<file path="src/rtl/arb_rr_hold.sv">
// N-way round-robin arbiter with grant hold: the owner keeps the grant while its request stays high.
// Optional forced hand-over after MAX_HOLD cycles is enabled by defining ARB_RR_TIMEOUT_EN.
//
// state    | meaning
// ---------+------------------------------------------------------------
// ST_IDLE  | no owner, gnt == 0, hold_cnt == 0
// ST_OWNED | one requester owns the resource, gnt one-hot, hold_cnt >= 1
module arb_rr_hold #(
  parameter int N        = 4,
  parameter int IDW      = $clog2(N),
  parameter int MAX_HOLD = 8
) (
  input  logic           clk,
  input  logic           rst,
  input  logic [N-1:0]   req,
  output logic [N-1:0]   gnt,
  output logic [IDW-1:0] gnt_id,
  output logic           busy,
  output logic [7:0]     hold_cnt
);

  localparam logic [0:0] ST_IDLE  = 1'b0;
  localparam logic [0:0] ST_OWNED = 1'b1;

  if (N < 2 || N > 16) begin : g_bad_n
    $error("arb_rr_hold: N must be in 2..16");
  end
  if (MAX_HOLD < 2 || MAX_HOLD > 255) begin : g_bad_max_hold
    $error("arb_rr_hold: MAX_HOLD must be in 2..255");
  end

  logic [0:0]     state;
  logic [IDW-1:0] ptr;

  logic [N-1:0]   cand;
  logic           found;
  logic           hi_found;
  logic [IDW-1:0] hi_id;
  logic [IDW-1:0] lo_id;
  logic [IDW-1:0] win_id;
  logic [IDW-1:0] win_next;
  logic [N-1:0]   win_oh;
  logic           release_own;
  logic           revoke;

  // The current owner is masked out, so on a timeout revoke it cannot win again.
  always_comb begin
    cand     = req & ~gnt;
    found    = |cand;
    hi_found = 1'b0;
    hi_id    = '0;
    lo_id    = '0;
    for (int i = N - 1; i >= 0; i--) begin
      if (cand[i]) begin
        lo_id = IDW'(i);
        if (i >= int'(ptr)) begin
          hi_found = 1'b1;
          hi_id    = IDW'(i);
        end
      end
    end
    win_id   = hi_found ? hi_id : lo_id;
    win_next = (win_id == IDW'(N - 1)) ? '0 : win_id + IDW'(1);
    win_oh   = {{(N-1){1'b0}}, 1'b1} << win_id;
  end

  assign release_own = ~|(req & gnt);

`ifdef ARB_RR_TIMEOUT_EN
  assign revoke = (hold_cnt >= 8'(MAX_HOLD)) && found;
`else
  assign revoke = 1'b0;
`endif

  always_ff @(posedge clk) begin
    if (rst) begin
      state    <= ST_IDLE;
      gnt      <= '0;
      gnt_id   <= '0;
      hold_cnt <= '0;
      ptr      <= '0;
    end else begin
      case (state)
        ST_IDLE: begin
          if (found) begin
            state    <= ST_OWNED;
            gnt      <= win_oh;
            gnt_id   <= win_id;
            hold_cnt <= 8'd1;
            ptr      <= win_next;
          end
        end
        ST_OWNED: begin
          if (release_own || revoke) begin
            if (found) begin
              gnt      <= win_oh;
              gnt_id   <= win_id;
              hold_cnt <= 8'd1;
              ptr      <= win_next;
            end else begin
              state    <= ST_IDLE;
              gnt      <= '0;
              gnt_id   <= '0;
              hold_cnt <= '0;
            end
          end else if (hold_cnt != 8'hFF) begin
            hold_cnt <= hold_cnt + 8'd1;
          end
        end
        default: begin
          state    <= ST_IDLE;
          gnt      <= '0;
          gnt_id   <= '0;
          hold_cnt <= '0;
        end
      endcase
    end
  end

  assign busy = |gnt;

endmodule

</file>
<file path="config.mk">
export PLATFORM = ihp-sg13g2
export DESIGN_NAME = arb_rr_hold
export DESIGN_NICKNAME = d
export VERILOG_FILES = /design/src/rtl/arb_rr_hold.sv
export SDC_FILE = /design/constraint.sdc
export NUM_CORES = 1
export LEC_CHECK = 0
export BUFFER_PORTS_ARGS = -buffer_cell sg13g2_buf_2
export CORE_AREA = 24 24 87 90
export CTS_CLUSTER_SIZE = 8
export DETAILED_ROUTE_END_ITERATION = 10
export DIE_AREA = 0 0 111 114
export GPL_TIMING_DRIVEN = 0
export PLACE_DENSITY = 0.69
export REMOVE_ABC_BUFFERS = 1
export SYNTH_ARGS = -nofsm -noshare
export SYNTH_HDL_FRONTEND = slang
export SYNTH_SLANG_ARGS = --single-unit
</file>
<file path="constraint.sdc">
create_clock -name clk -period 1.15 [get_ports clk]
set_input_delay 0.0575 -clock clk [delete_from_list [all_inputs] [get_ports clk]]
set_output_delay 0.0575 -clock clk [all_outputs]
set_load 0.01 [all_outputs]
</file>
==> results.rst, run 1 <==
.. list-table::
   :header-rows: 1

   * - Metric
     - Value
   * - Lkg Pwr
     - 103 nW
   * - Share of Yosys cell area claimed by the top area cell type
     - between 40% and 50%
   * - Tcrit/Tclk final
     - roughly 100%
   * - Starting utilization of the core area
     - 46.9%
   * - Layout net count
     - 183
   * - Worst Clk Skew
     - between 0.009 and 0.01 ns
   * - Total detailed-routing wirelength
     - 3.81 mm
   * - Predominant post-synthesis flop cell
     - sg13g2_dfrbpq_1
   * - # hold bufs at CTS
     - 0
   * - Top achievable clock speed
     - 0.873 GHz
   * - Antenna violation net count after detailed routing
     - 0
   * - Clock transition at the register clock pins on the worst setup and hold paths after CTS
     - 0.06 ns
   * - Cell family with the largest share of critical-path delay
     - simple AND/OR/NAND/NOR gates
   * - Mapped Area
     - 0.00178 mm²
   * - Cell chain of the critical path
     - nand2b_2, buf_1, o21ai_1, a221oi_1, buf_2, or4_1, a21oi_2
   * - Setup repair after global routing missed its margin
     - yes
   * - Routed length per instance
     - 21.4 µm
   * - Metal2 layer wirelength in the final routing
     - 2.10 mm
   * - Top cells by area in the synthesized netlist
     - sg13g2_dfrbpq_1, sg13g2_a21oi_1, sg13g2_nand2_1, sg13g2_o21ai_1, sg13g2_a221oi_1
   * - Gate Count Post-Synth
     - 118
   * - Total CTS buffers
     - 5
   * - Most frequently used cell type in the post-synthesis netlist
     - sg13g2_a21oi_1
   * - H-tree depth reported by CTS
     - 2
   * - Cell variety after synth
     - 25
   * - Hold/Removal Path Class
     - input port to flop
   * - Relative max-transition margin
     - between 90 and 100%
   * - GP Congestion
     - between 0.4 and 0.5
   * - Total count of max-transition violations in the final report
     - 0
   * - Clock net sink count
     - 17
   * - Port Buffers
     - 20
   * - Global-route congestion overflow total
     - 0
   * - Post-route DRC
     - 0
   * - First-pass GRT wire length
     - around 5.8 mm
   * - Most frequent cells after synthesis
     - sg13g2_a21oi_1, sg13g2_dfrbpq_1, sg13g2_nand2_1
   * - Row Count
     - 16
   * - Pwr Density
     - 793 mW/mm²
   * - Maximum buffer depth of the clock tree
     - 2
   * - Hold violation total from the final report
     - 0
   * - Peak fanout along the critical path
     - 6
   * - Final HPWL DP
     - 2.61 mm
   * - Number of synthesis warnings
     - 1
   * - IR Drop Worst-Case VDD
     - 8.68 mV
   * - Power consumption
     - between 0.0015 and 0.002 W
   * - Core region area
     - between 0.003 and 0.004 mm²
   * - Global router's overall resource usage
     - under 10%
   * - Largest net degree at the start of global routing
     - 9
   * - Flip-flop and latch count after synthesis
     - 17
   * - Yosys top cell by area
     - sg13g2_dfrbpq_1
   * - DIE WIDTH
     - 111 µm
   * - Synth-to-layout area growth
     - 30.3%
   * - Insertion delay of the later-clocked pin in the worst-skew pair
     - 0.19 ns
   * - Slowest-stage cell, CP
     - sg13g2_dfrbpq_2
   * - Vias post-DR
     - 1034
   * - Metal3 WL post-DR
     - 1.56 mm
   * - Setup violations, final
     - 0
   * - Total buffers and inverters traversed by the critical path
     - 2
   * - Initial antenna violation count
     - 0
   * - Via count of the first global-routing pass
     - roughly 960
   * - Die span in y
     - 114 µm
   * - Sequential-to-total area share from yosys stat
     - between 40% and 50%
   * - Initial DRC Count
     - 110
   * - Longest individual stage delay on the worst path
     - roughly 0.21 ns
   * - Buffer cell driving the clock tree root
     - sg13g2_buf_2
   * - Req. time, crit path
     - roughly 1.2 ns
   * - Number of tapcells
     - 0
   * - Number of max-fanout violations in the final report
     - 0
   * - Classification of the worst setup path
     - flop to flop
   * - Measured slew at the worst slew-check pin
     - 0.184 ns
   * - Number of antenna cells inserted
     - 0
   * - Status
     - finished, final reports clean
   * - Type of element launching the critical path
     - flop
   * - Share of cells above drive strength 1
     - 28.1%
   * - Count of TritonRoute iterations in the first routing pass
     - 4
   * - Average cell area after synthesis
     - about 15 µm²
   * - Die footprint
     - roughly 0.013 mm²
   * - Final critical delay including setup and external delays
     - between 1 and 1.5 ns
   * - Arrival time of data at the critical path endpoint
     - 1.22 ns
   * - Final cell utilization of the core
     - 61.1%
   * - CTS tree
     - done
   * - Via/cell ratio
     - 5.81
   * - Routed Metal4 length
     - 144 µm
   * - Critical Path Sink Type
     - flop
   * - Boundary Pins
     - 21
   * - Max-Cap Viols
     - 0
## cells in the final DEF (no fill, tap or decap)
| master | count |
|---|---|
| sg13g2_dfrbpq_1 | 11 |
| sg13g2_nor3_1 | 6 |
| sg13g2_and3_1 | 1 |
| sg13g2_nor2_2 | 2 |
| sg13g2_a21oi_2 | 5 |
| sg13g2_inv_1 | 11 |
| sg13g2_nand2_1 | 12 |
| sg13g2_nand3_1 | 6 |
| sg13g2_or2_1 | 1 |
| sg13g2_tiehi | 17 |
| sg13g2_a21o_1 | 1 |
| sg13g2_nor2b_1 | 1 |
| sg13g2_nand4_1 | 2 |
| sg13g2_nand3b_1 | 3 |
| sg13g2_nor2_1 | 2 |
| sg13g2_and2_1 | 3 |
| sg13g2_o21ai_1 | 9 |
| sg13g2_and4_2 | 1 |
| sg13g2_xnor2_1 | 1 |
| sg13g2_buf_1 | 13 |
| sg13g2_a21oi_1 | 15 |
| sg13g2_buf_2 | 31 |
| sg13g2_or4_2 | 1 |
| sg13g2_a22oi_1 | 4 |
| sg13g2_nand2b_2 | 3 |
| sg13g2_and4_1 | 2 |
| sg13g2_buf_4 | 1 |
| sg13g2_nand2b_1 | 2 |
| sg13g2_dfrbpq_2 | 6 |
| sg13g2_or4_1 | 1 |
| sg13g2_a221oi_1 | 4 |
## worst reg2reg max path: stages (launching register included)
cell and delay (ns):
sg13g2_dfrbpq_2 0.21, sg13g2_nand2b_2 0.14, sg13g2_buf_1 0.09, sg13g2_o21ai_1 0.10
sg13g2_a221oi_1 0.09, sg13g2_buf_2 0.12, sg13g2_or4_1 0.21, sg13g2_a21oi_2 0.06
## kinds of logic after synthesis
family                    Yosys count  synth area share, %
xor gates and xnor gates            1                0.814
DFF                                17                 46.7
and+or+nand+nor                    49                 26.9
AOI/OAI and AO/OA                  38                 21.2
buffers and inverters              12                 4.07
other                               1                0.407
## layout make-up
cell class	instances	area [µm²]
repair buffers	40	345
fillers	206	1480
multi-input cells	88	907
tie cells	17	123
inverters	8	43.5
flip-flops and latches	17	844
clock buffers	5	45.4
clock inverters	3	16.3
## metrics by stage
stage               area (µm²)  hold WS (ns)  setup slack (ns)  std cells  TNS [ns]
floorplan                 1870         0.110            0.0613        130         0
global placement          2050         0.292            -0.162        150     -1.14
detailed placement        2080         0.298            -0.111        154    -0.723
CTS                       2190         0.164           0.00153        166         0
global route              2320         0.170           -0.0386        178    -0.155
finish                    2320         0.165           0.00456        178         0
## layer usage
layer	vias to the layer above	global-route usage (%)	share of wire, %
Metal1	539	-	-
Metal4	0	0	3.8
Metal5	-	0	0
Metal2	464	11.3	55
Metal3	31	6.37	41
## registers in the layout (all words and copies together), names as in the netlist
signal / count
state: 1
ptr: 2
hold_cnt: 8
gnt: 4
gnt_id: 2
## power by group
part	total (W)	switching [W]	internal, W
combinational	0.000610	0.000320	0.000291
clock	0.000233	0.000139	0.0000942
sequential	0.00100	0.0000624	0.000938
total	0.00184	0.000521	0.00132
## timing repair
item                                   in CTS  in global routing
pin swaps                                   4                  9
endpoints found under the hold margin       0                  0
setup buffers                               4                 12
gates cloned                                0                  0
setup endpoints to repair                  13                 14
resized for setup                           6                 11
## final timing paths
kind	startpoint	endpoint	slack (ns)	depth (start not counted)
max	gnt[0]$_SDFFE_PP0P_	gnt[0]$_SDFFE_PP0P_	0.005	7
min	rst	gnt[0]$_SDFFE_PP0P_	0.17	3
max reg2reg	gnt[0]$_SDFFE_PP0P_	gnt[0]$_SDFFE_PP0P_	0.005	7
min reg2reg	gnt_id[1]$_SDFFE_PP0P_	gnt_id[1]$_SDFFE_PP0P_	0.32	2
Power figures use the tool's default switching activity.
==> run 2: changes to the inputs <==
Settings changed: PLACE_DENSITY 0.69 to 0.71.
Clock period 1.15 ns to 1 ns, I/O delays scaled along.
==> run 2 against run 1 <==
Effect of this change:
- the flow now finishes with violations (setup timing)
- largest power group unchanged
- clock skew down 0.00084 ns
- clock power grew 15%
- maximum frequency rose by 6.4%
- hold slack improved by 0.0092 ns
- non-clock buffer count rose by 19
- sequential power up 14%
- routed wire length is 14% higher
==> results.rst, run 2 (synthesis gave the netlist of run 1 again) <==
.. list-table::
   :header-rows: 1

   * - Metric
     - Value
   * - Status
     - finished, violations left
   * - Failing checks
     - setup timing
   * - Layout net count
     - 202
   * - Seq. cell area
     - 847 µm²
   * - Tcrit/Tclk final
     - 108%
   * - Measured slew at the worst slew-check pin
     - between 0.15 and 0.2 ns
   * - Final cell utilization of the core
     - between 60% and 70%
   * - Min-delay src
     - rst
   * - Filler cell count in the final layout
     - 188
   * - GP Congestion
     - 0.486
   * - Area taken by multi-input logic gates
     - ~930 µm²
   * - Metal4 track demand over resource
     - 0.848%
   * - Slowest-stage cell, CP
     - sg13g2_dfrbpq_2
   * - Via/cell ratio
     - 5.82
   * - IR Drop Worst-Case VDD
     - a little over 10 mV
   * - Global-route layer with the greatest usage
     - Metal2
   * - Clock net sink count
     - 17
   * - Final HPWL DP
     - roughly 2.9 mm
   * - Metal3 track demand over resource in global routing
     - around 6.7%
   * - Most common library cell in the layout ignoring fill and taps
     - sg13g2_buf_2
   * - Maximum buffer depth of the clock tree
     - 2
   * - Hold violation total from the final report
     - 0
   * - Number of antenna cells inserted
     - 0
   * - Max-Cap Viols
     - 0
   * - Largest net degree at the start of global routing
     - 9
   * - Arrival time of data at the critical path endpoint
     - 1.14 ns
   * - Largest registers in the final layout
     - hold_cnt (8), gnt (4)
   * - Critical Path Sink Type
     - flop
   * - Count of TritonRoute iterations in the first routing pass
     - 4
   * - Total detailed-routing wirelength
     - 4.35 mm
   * - Worst Clk Skew
     - around 0.0084 ns
   * - Non-filler cells in the finished layout
     - 197
   * - Total CTS buffers
     - 5
   * - DIE WIDTH
     - 111 µm
   * - Total count of max-transition violations in the final report
     - 0
   * - Global router's overall resource usage
     - between 4 and 5%
   * - Starting utilization of the core area
     - roughly 47%
   * - Via count of the first global-routing pass
     - 1096
   * - Setup repair after global routing missed its margin
     - yes
   * - Type of element launching the critical path
     - flop
   * - Worst flop-to-flop path startpoint
     - gnt[0]$_SDFFE_PP0P_
   * - Die footprint
     - 0.0127 mm²
   * - Core region area
     - roughly 0.0038 mm²
   * - First-pass GRT wire length
     - 6.66 mm
   * - CTS tree
     - done
   * - Number of max-fanout violations in the final report
     - 0
   * - H-tree depth reported by CTS
     - 2
   * - # hold bufs at CTS
     - 0
   * - Req. time, crit path
     - 1.07 ns
   * - Peak fanout along the critical path
     - 6
   * - Lkg Pwr
     - 95.9 nW
   * - Post-route DRC
     - 0
   * - Row Count
     - 16
   * - Relative max-transition margin
     - 92.6%
   * - Boundary Pins
     - 21
   * - Final critical delay including setup and external delays
     - 1.08 ns
   * - Worst-case setup margin in the final layout
     - -0.0764 ns
   * - Metal2 track demand over resource
     - 12.6%
   * - Launch point of the critical path
     - gnt[0]$_SDFFE_PP0P_
   * - Number of tapcells
     - 0
   * - Setup violations, final
     - 16
   * - Pwr Density
     - 891 mW/mm²
   * - Initial DRC Count
     - approximately 110
   * - Number of flip-flops in the largest register
     - 8
   * - Classification of the worst setup path
     - flop to flop
   * - Top achievable clock speed
     - slightly above 0.9 GHz
   * - Synth-to-layout area growth
     - 40.5%
   * - Global-route congestion overflow total
     - 0
   * - Antenna violation net count after detailed routing
     - 0
   * - Number of instances in the placed design
     - 154
   * - Clock transition at the register clock pins on the worst setup and hold paths after CTS
     - 0.06 ns
   * - Longest individual stage delay on the worst path
     - approximately 0.20 ns
   * - Hold/Removal Path Class
     - input port to flop
   * - Routed length per instance
     - 22.1 µm
   * - Buffer cell driving the clock tree root
     - sg13g2_buf_2
   * - Biggest register
     - hold_cnt
   * - Initial antenna violation count
     - 0
   * - Vias post-DR
     - between 1000 and 1500
   * - Die span in y
     - between 100 and 150 µm
   * - Port Buffers
     - 20
   * - Worst setup slack after placement
     - -0.282 ns
   * - Top library cells by usage in the layout, fill and taps aside
     - sg13g2_buf_2, sg13g2_buf_1, sg13g2_a21oi_1, sg13g2_tiehi, sg13g2_inv_1
   * - Insertion delay of the later-clocked pin in the worst-skew pair
     - ~0.19 ns
   * - Cell chain of the critical path
     - nand2b_2, o21ai_1, a221oi_1, buf_2, or4_1, a21oi_2
   * - Share of cells above drive strength 1
     - 29.9%
==> run 2: cell types whose count changed in the layout (fill, tap and decap cells not counted), sizes merged <==
cell	change
buf	+19
==> run 2: final timing paths <==
kind | end | slack (ns) | cells past startpoint
setup / recovery | gnt[0]$_SDFFE_PP0P_ | -0.08 | 6
hold / removal | gnt[3]$_SDFFE_PP0P_ | 0.17 | 3
setup reg to reg | gnt[0]$_SDFFE_PP0P_ | -0.08 | 6
hold reg to reg | gnt_id[1]$_SDFFE_PP0P_ | 0.31 | 2
==> run 2: layer usage <==
metal / vias to the layer above / wire length [µm]
Metal5: - / 0
Metal4: 0 / 367
Metal3: 58 / 1670
Metal2: 509 / 2310
Metal1: 580 / -
==> run 2: cell type report <==
type / instances / area share [%]
multi-input combinational: 88 / 37.3
sequential: 17 / 33.8
timing repair buffer: 59 / 19.8
tie: 17 / 4.92
clock buffer: 5 / 1.81
inverter: 8 / 1.74
clock inverter: 3 / 0.652
==> run 2: worst max-delay path: cells and delay by family (launching register included) <==
kind                   cells  cell delay (ns)
AO/OA/AOI/OAI              3             0.29
buffers and inverters      1             0.12
flip-flops                 1             0.20
AND/OR/NAND/NOR            2             0.33
==> run 2: metrics by stage <==
stage	hold slack, ns	total power [W]	cell area (µm²)	setup TNS (ns)
2_1_floorplan	0.103	0.00151	1870	-0.591
3_3_place_gp	0.290	0.00169	2050	-3.43
3_5_place_dp	0.298	0.00171	2080	-2.81
4_1_cts	0.150	0.00216	2400	-0.430
5_1_grt	0.182	0.00237	2510	-2.09
6_report	0.175	0.00223	2510	-0.709
==> run 2: where the power goes <==
group	internal, W	switching (W)	total [W]
clock	0.000108	0.000158	0.000267
sequential	0.00108	0.0000670	0.00114
combinational	0.000411	0.000410	0.000821
total	0.00160	0.000635	0.00223
==> run 2: what timing repair did <==
item / CTS / global route
setup buffers: 26 / 9
resized for setup: 16 / 10
gates cloned: 0 / 0
pin swaps: 20 / 15
setup endpoints to repair: 16 / 16
==> run 3: changes to the inputs <==
Settings changed: RECOVER_POWER set to 25.
==> run 3 against run 2 <==
Effect of this change:
- first-iteration DRC count fell by 9.3%
- hold slack is essentially flat
- die area stayed put
- final cell count unchanged
- global-route usage stayed put
- the run still ends with setup timing unresolved
- register-to-register slack is essentially flat
- via count fell by 0.87%
- final area decreased by 0.22%
==> results.rst, run 3 (synthesis gave the netlist of run 1 again) <==
.. list-table::
   :header-rows: 1

   * - Metric
     - Value
   * - Total CTS buffers
     - 5
   * - GP Congestion
     - 0.486
   * - First-pass GRT wire length
     - 6.66 mm
   * - Number of instances in the placed design
     - around 150
   * - Final-layout setup total negative slack
     - -0.828 ns
   * - Filler cell count in the final layout
     - 190
   * - Row Count
     - 16
   * - Share of cells above drive strength 1
     - 28.4%
   * - Status
     - finished, violations left
   * - Critical Path Sink Type
     - flop
   * - Global router's overall resource usage
     - 4.80%
   * - Insertion delay of the later-clocked pin in the worst-skew pair
     - 0.19 ns
   * - Post-route DRC
     - 0
   * - Vias post-DR
     - 1137
   * - Count of TritonRoute iterations in the first routing pass
     - 4
   * - Post-layout instance area
     - 0.00250 mm²
   * - Tcrit/Tclk final
     - 108%
   * - Cell chain of the critical path
     - nand2b_2, o21ai_1, a221oi_1, buf_2, or4_1, a21oi_2
   * - IR Drop Worst-Case VDD
     - 10.0 mV
   * - H-tree depth reported by CTS
     - 2
   * - DIE WIDTH
     - 111 µm
   * - Worst setup slack after placement
     - -0.282 ns
   * - Peak fanout along the critical path
     - 6
   * - Via/cell ratio
     - 5.77
   * - Number of antenna cells inserted
     - 0
   * - Req. time, crit path
     - 1.06 ns
   * - Routed length per instance
     - 22.1 µm
   * - Failing checks
     - setup timing
   * - Port Buffers
     - 20
   * - Die span in y
     - 114 µm
   * - Total count of max-transition violations in the final report
     - 0
   * - Setup violations, final
     - 15
   * - Synth-to-layout area growth
     - 40.2%
   * - Setup repair after global routing missed its margin
     - yes
   * - Classification of the worst setup path
     - flop to flop
   * - Antenna violation net count after detailed routing
     - 0
   * - Type of element launching the critical path
     - flop
   * - Destination of the critical timing path
     - gnt[0]$_SDFFE_PP0P_
   * - Die footprint
     - about 0.013 mm²
   * - Measured slew at the worst slew-check pin
     - approximately 0.18 ns
   * - Launch point of the critical path
     - gnt[0]$_SDFFE_PP0P_
   * - Worst flop-to-flop path startpoint
     - gnt[0]$_SDFFE_PP0P_
   * - Seq. cell area
     - 847 µm²
   * - Minimum setup slack among reg-to-reg paths
     - -0.08 ns
   * - Hold/Removal Path Class
     - input port to flop
   * - Number of flip-flops in the largest register
     - 8
   * - CTS tree
     - done
   * - Placed cell area
     - ~0.0021 mm²
   * - Top achievable clock speed
     - 0.929 GHz
   * - Layout net count
     - 202
   * - Final HPWL DP
     - about 2.9 mm
   * - Starting utilization of the core area
     - a little under half
   * - Global-route congestion overflow total
     - 0
   * - Maximum buffer depth of the clock tree
     - 2
   * - Lkg Pwr
     - about 96 nW
   * - Total detailed-routing wirelength
     - 4.35 mm
   * - Max-Cap Viols
     - 0
   * - Initial antenna violation count
     - 0
   * - Path depth of the worst reg2reg path
     - 6
   * - Slowest-stage cell, CP
     - sg13g2_dfrbpq_2
   * - Pwr Density
     - approximately 900 mW/mm²
   * - Clock net sink count
     - 17
   * - Top library cells by usage in the layout, fill and taps aside
     - sg13g2_buf_1, sg13g2_buf_2, sg13g2_a21oi_1, sg13g2_tiehi, sg13g2_inv_1
   * - Area taken by multi-input logic gates
     - ~930 µm²
   * - Number of tapcells
     - 0
   * - Initial DRC Count
     - 98
   * - Number of max-fanout violations in the final report
     - 0
   * - Power consumption
     - 0.00223 W
   * - Buffer cell driving the clock tree root
     - sg13g2_buf_2
   * - Worst-case setup margin in the final layout
     - -0.0769 ns
   * - Non-filler cells in the finished layout
     - 197
   * - Longest individual stage delay on the worst path
     - 0.20 ns
   * - Final critical delay including setup and external delays
     - 1.08 ns
   * - Most common library cell in the layout ignoring fill and taps
     - sg13g2_buf_1
   * - Clock transition at the register clock pins on the worst setup and hold paths after CTS
     - about 0.060 ns
   * - Hold violation total from the final report
     - 0
   * - Largest registers in the final layout
     - hold_cnt (8), gnt (4)
   * - Biggest register
     - hold_cnt
   * - Worst Clk Skew
     - approximately 0.011 ns
   * - Core region area
     - 0.00380 mm²
   * - Relative max-transition margin
     - 92.7%
   * - Boundary Pins
     - 21
   * - Largest net degree at the start of global routing
     - 9
   * - Worst reg2reg path endpoint
     - gnt[0]$_SDFFE_PP0P_
   * - Arrival time of data at the critical path endpoint
     - 1.14 ns
   * - Via count of the first global-routing pass
     - about 1100
## run 3: changes by cell type in the layout (fill, tap and decap cells not counted)
cell	previous run	this run
sg13g2_buf_1	30	33
sg13g2_buf_2	33	30
## run 3: what timing repair did
action,4_1_cts,5_1_grt
setup buffers,26,9
setup endpoints to repair,16,16
hold endpoints to repair,0,0
gates resized for setup,16,10
pin swaps,20,15
hold buffers,0,0
## run 3: how the worst min path moves through the flow
stage                      startpoint  slack [ns]                     end  depth (start not counted)
2_1_floorplan                     rst        0.10     gnt[0]$_SDFFE_PP0P_                          1
3_3_place_gp   gnt_id[1]$_SDFFE_PP0P_        0.29  gnt_id[1]$_SDFFE_PP0P_                          2
3_5_place_dp   gnt_id[1]$_SDFFE_PP0P_        0.30  gnt_id[1]$_SDFFE_PP0P_                          2
4_1_cts                           rst        0.15     gnt[0]$_SDFFE_PP0P_                          3
5_1_grt                           rst        0.18     gnt[0]$_SDFFE_PP0P_                          3
6_report                          rst        0.17     gnt[3]$_SDFFE_PP0P_                          3
## run 3: cell type report
class,instances,area share (%)
Clock buffer,5,1.81
Clock inverter,3,0.653
Inverter,8,1.74
Multi-Input combinational cell,88,37.4
Sequential cell,17,33.9
Tie cell,17,4.93
Timing Repair Buffer,59,19.6
## run 3: through the flow
step | hold WS [ns] | utilization, %
floorplan | 0.103 | -
global placement | 0.290 | 54.0
finish | 0.175 | 65.7
detailed placement | 0.298 | 54.7
CTS | 0.150 | 63.1
global route | 0.182 | 65.7
## run 3: worst max-delay path: cells and delay by family, from the launching register on
family / cells / cell delay [ns]
simple gates: 2 / 0.33
compound gates: 3 / 0.30
buf+inv: 1 / 0.12
flops: 1 / 0.20
## run 3: power by group
part           total (W)  switching [W]  internal [W]
Sequential       0.00114      0.0000666       0.00108
Clock           0.000268       0.000160      0.000108
Combinational   0.000815       0.000409      0.000406
## run 3: routing by layer
layer / part of all wire (%) / GRT usage, % / wire [µm]
Metal4: 9.1 / 0.848 / 395
Metal5: 0 / 0 / 0
Metal2: 53 / 12.6 / 2290
Metal3: 38 / 6.68 / 1660
